==> src/rtl/scnn_ip_slice_streamer.sv <==
// rtl/scnn_ip_slice_streamer.sv - captures one compressed activation frame and streams its non-zeros slice by slice
//
// Purpose: holds a four-slice compressed frame (values, zero-run indices, per-slice
// counts) and emits PARAM_F non-zeros per beat, each tagged with its absolute dense
// coordinate rebuilt from the zero runs. Empty slices cost one silent cycle each.
//
// Ports:
//   clk, rst_n                 clock, asynchronous active-low reset
//   load_valid / load_ready    frame capture handshake (ready only in IDLE)
//   comp_arr, comp_ind         per-slice non-zero values and preceding zero-run lengths
//   inputs_per_slice           per-slice non-zero count (clamped to slice length)
//   out_valid / out_ready      output beat handshake
//   out_data, out_coord        per-lane value and dense position (0 in idle lanes)
//   out_lane_valid             per-lane valid, packed from lane 0
//   out_slice                  slice index of the current beat
//   out_slice_last             last beat of the current slice
//   out_frame_last             last beat of the frame
//   busy                       streaming in progress
module scnn_ip_slice_streamer #(
    parameter int PARAM_ISIZE = 64,
    parameter int PARAM_F     = 4
) (
    input  logic                                 clk,
    input  logic                                 rst_n,
    input  logic                                 load_valid,
    output logic                                 load_ready,
    input  logic [3:0][PARAM_ISIZE/4-1:0][15:0]  comp_arr,
    input  logic [3:0][PARAM_ISIZE/4-1:0][7:0]   comp_ind,
    input  logic [3:0][7:0]                      inputs_per_slice,
    output logic                                 out_valid,
    input  logic                                 out_ready,
    output logic [PARAM_F-1:0][15:0]             out_data,
    output logic [PARAM_F-1:0][7:0]              out_coord,
    output logic [PARAM_F-1:0]                   out_lane_valid,
    output logic [1:0]                           out_slice,
    output logic                                 out_slice_last,
    output logic                                 out_frame_last,
    output logic                                 busy
);

    localparam int         SLICE   = PARAM_ISIZE / 4;
    localparam int         SW      = (SLICE > 1) ? $clog2(SLICE) : 1;
    localparam logic [7:0] SLICE_W = 8'(SLICE);
    localparam logic [8:0] F_W     = 9'(PARAM_F);

    typedef enum logic {
        ST_IDLE,
        ST_STREAM
    } state_t;

    state_t                             state_q, state_d;
    logic [3:0][SLICE-1:0][15:0]        arr_q, arr_d;
    logic [3:0][SLICE-1:0][7:0]         ind_q, ind_d;
    logic [3:0][7:0]                    cnt_q, cnt_d;
    logic [1:0]                         s_q, s_d;
    logic [7:0]                         k_q, k_d;
    logic [7:0]                         next_pos_q, next_pos_d;

    logic [3:0][7:0]                    cnt_clamped;
    logic [7:0]                         cur_cnt;
    logic                               stream_c;
    logic                               slice_last_c;
    logic                               higher_empty;
    logic [7:0]                         acc;
    logic [7:0]                         idx;
    logic [7:0]                         last_coord;
    logic                               advance;

    always_comb begin
        for (int i = 0; i < 4; i++) begin
            cnt_clamped[i] = (inputs_per_slice[i] > SLICE_W) ? SLICE_W : inputs_per_slice[i];
        end
    end

    // Output datapath: lane coordinates are a running prefix sum of the zero runs
    // starting from next_pos, plus one position per non-zero already placed.
    always_comb begin
        cur_cnt        = cnt_q[s_q];
        stream_c       = (state_q == ST_STREAM) && (cur_cnt != 8'd0);
        slice_last_c   = ({1'b0, k_q} + F_W) >= {1'b0, cur_cnt};
        higher_empty   = 1'b1;
        for (int i = 0; i < 4; i++) begin
            if ((i > int'(s_q)) && (cnt_q[i] != 8'd0)) begin
                higher_empty = 1'b0;
            end
        end
        acc            = next_pos_q;
        idx            = '0;
        last_coord     = next_pos_q;
        out_data       = '0;
        out_coord      = '0;
        out_lane_valid = '0;
        for (int j = 0; j < PARAM_F; j++) begin
            idx = k_q + 8'(j);
            if (stream_c && (idx < cur_cnt)) begin
                acc               = acc + ind_q[s_q][idx[SW-1:0]];
                out_coord[j]      = acc + 8'(j);
                out_data[j]       = arr_q[s_q][idx[SW-1:0]];
                out_lane_valid[j] = 1'b1;
                last_coord        = acc + 8'(j);
            end
        end
        out_valid      = stream_c;
        out_slice      = s_q;
        out_slice_last = stream_c && slice_last_c;
        out_frame_last = stream_c && slice_last_c && higher_empty;
        busy           = (state_q == ST_STREAM);
        load_ready     = (state_q == ST_IDLE);
    end

    always_comb begin
        state_d    = state_q;
        arr_d      = arr_q;
        ind_d      = ind_q;
        cnt_d      = cnt_q;
        s_d        = s_q;
        k_d        = k_q;
        next_pos_d = next_pos_q;
        advance    = 1'b0;
        case (state_q)
            ST_IDLE: begin
                if (load_valid) begin
                    arr_d      = comp_arr;
                    ind_d      = comp_ind;
                    cnt_d      = cnt_clamped;
                    s_d        = 2'd0;
                    k_d        = 8'd0;
                    next_pos_d = 8'd0;
                    state_d    = ST_STREAM;
                end
            end
            ST_STREAM: begin
                if (cur_cnt == 8'd0) begin
                    // Empty slice: one silent cycle, then move on.
                    advance = 1'b1;
                end else if (out_ready) begin
                    next_pos_d = last_coord + 8'd1;
                    if (slice_last_c) begin
                        k_d     = 8'd0;
                        advance = 1'b1;
                    end else begin
                        k_d = k_q + 8'(PARAM_F);
                    end
                end
            end
            default: state_d = ST_IDLE;
        endcase
        if (advance) begin
            if (s_q == 2'd3) begin
                state_d = ST_IDLE;
                s_d     = 2'd0;
            end else begin
                s_d = s_q + 2'd1;
            end
        end
    end

    always_ff @(posedge clk or negedge rst_n) begin
        if (!rst_n) begin
            state_q    <= ST_IDLE;
            arr_q      <= '0;
            ind_q      <= '0;
            cnt_q      <= '0;
            s_q        <= '0;
            k_q        <= '0;
            next_pos_q <= '0;
        end else begin
            state_q    <= state_d;
            arr_q      <= arr_d;
            ind_q      <= ind_d;
            cnt_q      <= cnt_d;
            s_q        <= s_d;
            k_q        <= k_d;
            next_pos_q <= next_pos_d;
        end
    end

endmodule

==> config.mk <==
export PLATFORM = ihp-sg13g2
export DESIGN_NAME = scnn_ip_slice_streamer
export DESIGN_NICKNAME = d
export VERILOG_FILES = /design/src/rtl/scnn_ip_slice_streamer.sv
export SDC_FILE = /design/constraint.sdc
export NUM_CORES = 2
export LEC_CHECK = 0
export BUFFER_PORTS_ARGS = -buffer_cell sg13g2_buf_2
export CAP_MARGIN = 25
export CORE_MARGIN = 18
export CORE_UTILIZATION = 29
export DETAILED_ROUTE_END_ITERATION = 16
export MAX_ROUTING_LAYER = Metal4
export REMOVE_ABC_BUFFERS = 1
export SKIP_LAST_GASP = 1
export SLEW_MARGIN = 20
export SYNTH_ARGS = -nofsm -noshare
export SYNTH_HDL_FRONTEND = slang
export SYNTH_SLANG_ARGS = --single-unit
export TNS_END_PERCENT = 5
==> constraint.sdc <==
create_clock -name clk -period 5.5 [get_ports clk]
set_input_delay 0.275 -clock clk [delete_from_list [all_inputs] [get_ports clk]]
set_output_delay 0.275 -clock clk [all_outputs]
set_load 0.05 [all_outputs]
==> reports/results.ini <==
[outcome]
outcome = finished with violations
violated_checks = fanout limit

[worst_hold_path]
hold_path.startpoint = out_ready
holdCritPathClass = in -> reg

[global_route]
grt_pass1_wl_um = 613000
grt_max_degree = 17
grt_antenna_before_repair = 51
grt_pass1_vias = 63400
grt_util_overall_pct = 14.8
grt_overflow_total = 0

[route]
drt_drc_violations_left = 0
routed_wl_um = 468000
via_per_inst = 7.04
vias = 61300
metal2Wirelength_um = 225000
antenna_viol_nets_final = 0
wire_per_inst_um = 53.7
metal4_length_um = 30500
metal3_wirelength_um = 212000
first_drt_pass_iteration_count = 5
dr.first_iter.drc_count = 5142

[floorplan]
placementRows = 180
die-width_um = 720
design.die.area_sq_mm = 0.518
die_h_um = 720
fp.coreArea_sq_mm = 0.465
boundaryPins = 1679
tap-cell-count = 0
floorplan.initialDensity_pct = 29.2

[setup_path]
cp.buffers_inverters = 10
critical_path_arrival_ns = 4.79
cp-start-kind = flop
critical_path_class = reg -> out
worst_setup_path_end_kind = primary output
critical-path-slowest-cell = sg13g2_mux4_1
dominant_delay_contributor_by_cell_family_on_the_critical_path = buffers and inverters
timing.critical_path.required_ns = 5.22
worst_r2r_startpoint = out_slice[0]
cp_max_fo = 8
critical-path-top-cell-by-count = sg13g2_buf_1
crit_path_max_incr_delay_ns = 0.36
worst_setup_path_startpoint = out_slice[0]

[cells_and_area]
nFillCells = 25500
layout-drive-gt1-share_pct = 23.1
fin_util_pct = 40.8
syn2layout_area_growth_pct = 40.0
final_nets = 10200

[job]
cap_violations = 0

[timing]
timing.final.crit_share_pct = 92.0
final.min_clock_period_ns = 5.06
slew_limit_headroom_pct = 66.4
fmaxAchievable_mhz = 198
fanout_violations = 1
report.final.setup_viol = 0
worst_slew_pin_slew_ns = 0.843
timing_max_transition_violations_final = 0
whs_ns = 0.179
rsz0062_at_grt = yes
report.final.hold_viol_count = 0
fin_worst_skew_ns = 0.0279

[synth]
yosys_most_used_dff = sg13g2_dfrbpq_1
synth.ff_latch_count = 1573
mappedNetlistArea_sq_mm = 0.135
synthesis.instances = 4845
synth_cell_type_count = 41
avgSynthCellArea_sq_um = 28.0
sequential_element_share_of_the_synthesized_area_pct = 56.9
synthesis_warnings = 1

[clocking]
max_buffers_root_to_sink = 4
cts.reportedPaths.clkPinSlew_ns = 0.03
tritoncts = done
worstSkewPairLatency_ns = 0.48
clock-sinks = 1573
cts_root_buffer = sg13g2_buf_16
h-tree-depth = 5
cts_made_buffers = 247

[place]
hpwlAfterDp_um = 343000
gp_congestion = 0.843
portBuffers = 1678

cells by family after synthesis:
kind of cell,Yosys count,synth area share (%)
muxes,2047,34.5
xor gates and xnor gates,78,0.836
and+or+nand+nor,455,3.06
DFF,1573,56.9
buffers and inverters,488,3.12
AOI/OAI and AO/OA,204,1.64
layer usage:
| metal | share of wire (%) | vias up | GRT usage (%) |
|---|---|---|---|
| Metal5 | 0 | - | - |
| Metal4 | 6.5 | 0 | 1.05 |
| Metal3 | 45 | 3066 | 18.0 |
| Metal2 | 48 | 30700 | 24.5 |
| Metal1 | - | 27600 | - |
timing repair:
action | in CTS | in global routing
pin swaps | 5 | 7
hold buffers | 1418 | 135
resized for setup | 2 | 15
setup buffers | 11 | 27
hold endpoints to repair | 1555 | 135
cloned | 0 | 0
setup endpoints to repair | 1 | 11
through the flow:
stage / setup TNS, ns / setup WS [ns] / instance area, sq um / std cells
finish: 0 / 0.438 / 190000 / 8709
global route: -0.0312 / -0.0312 / 190000 / 8708
CTS: 0 / 0.0227 / 187000 / 8502
detailed placement: 0 / 0.424 / 152000 / 6815
global placement: 0 / 0.540 / 152000 / 6815
floorplan: - / -50.73 / 132000 / 4417
worst register-to-register path: stages (launching register included):
cell and delay [ns]:
sg13g2_dfrbpq_1 0.23, sg13g2_buf_2 0.23, sg13g2_mux4_1 0.36, sg13g2_buf_1 0.11, sg13g2_buf_1 0.09, sg13g2_o21ai_1 0.07, sg13g2_o21ai_1 0.11, sg13g2_a221oi_1 0.24
sg13g2_nand2b_1 0.18, sg13g2_buf_1 0.18, sg13g2_inv_2 0.12, sg13g2_buf_1 0.17, sg13g2_buf_1 0.17, sg13g2_nand3_1 0.09, sg13g2_a221oi_1 0.09, sg13g2_or3_1 0.21
sg13g2_or2_1 0.17, sg13g2_a22oi_1 0.20, sg13g2_nand3_1 0.15, sg13g2_xnor2_1 0.19, sg13g2_a21o_1 0.23, sg13g2_nand3_1 0.12, sg13g2_a21o_1 0.15, sg13g2_a221oi_1 0.15
sg13g2_buf_2 0.13, sg13g2_buf_1 0.09, sg13g2_a221oi_1 0.07, sg13g2_nand3b_1 0.11
cell type report:
| cell class | instances | area [sq um] | share of cell area, % |
|---|---|---|---|
| Antenna cell | 45 | 245 | 0.129 |
| Inverter | 60 | 339 | 0.179 |
| Clock inverter | 4 | 25.4 | 0.0134 |
| Clock buffer | 254 | 11500 | 6.07 |
| Sequential cell | 1573 | 77100 | 40.6 |
| Timing Repair Buffer | 3989 | 46300 | 24.4 |
| Multi-Input combinational cell | 2784 | 54200 | 28.6 |
sequential cells by signal, indices dropped and copies added, names as in the netlist:
name	cells
arr_q	1024
busy	1
cnt_q	20
ind_q	512
k_q	6
next_pos_q	8
out_slice	2
synthesized netlist by cell type, drive strengths merged, types with 37 or more instances:
library cell,n,area (sq um)
and2,101,916
buf,428,3890
inv,60,339
xnor2,56,813
nor2,94,689
mux4,479,18300
dfrbpq,1573,77100
nand2,75,548
a21oi,52,499
mux2,1568,28400
o21ai,53,481
nand3,39,354
a22oi,37,401
worst paths after layout:
kind	endpoint	slack (ns)	cells after the start
worst max register to register	next_pos_q[7]	0.97	27
worst min-delay path	next_pos_q[0]	0.18	4
max in group asynchronous	arr_q[407]	3.49	8
worst max-delay path	out_coord[31]	0.44	26
worst min register to register	k_q[5]	0.30	1
min in group asynchronous	arr_q[1002]	0.44	2
cells in the final DEF, fill, tap and decap left out, drive strengths merged, types with 16 or more instances in the layout:
cell            n
a21o           33
a21oi          52
a221oi         29
a22oi          37
and2          101
and3           16
antennanp      45
buf          2690
dfrbpq       1573
dlygate4sd3  1553
inv            64
mux2         1568
mux4          479
nand2          75
nand3          39
nor2           94
nor3           24
nor4           29
o21ai          53
xnor2          56
xor2           22
Power is not shown: default switching activity piles up to over one toggle a cycle in this logic, so the estimate is an artifact.
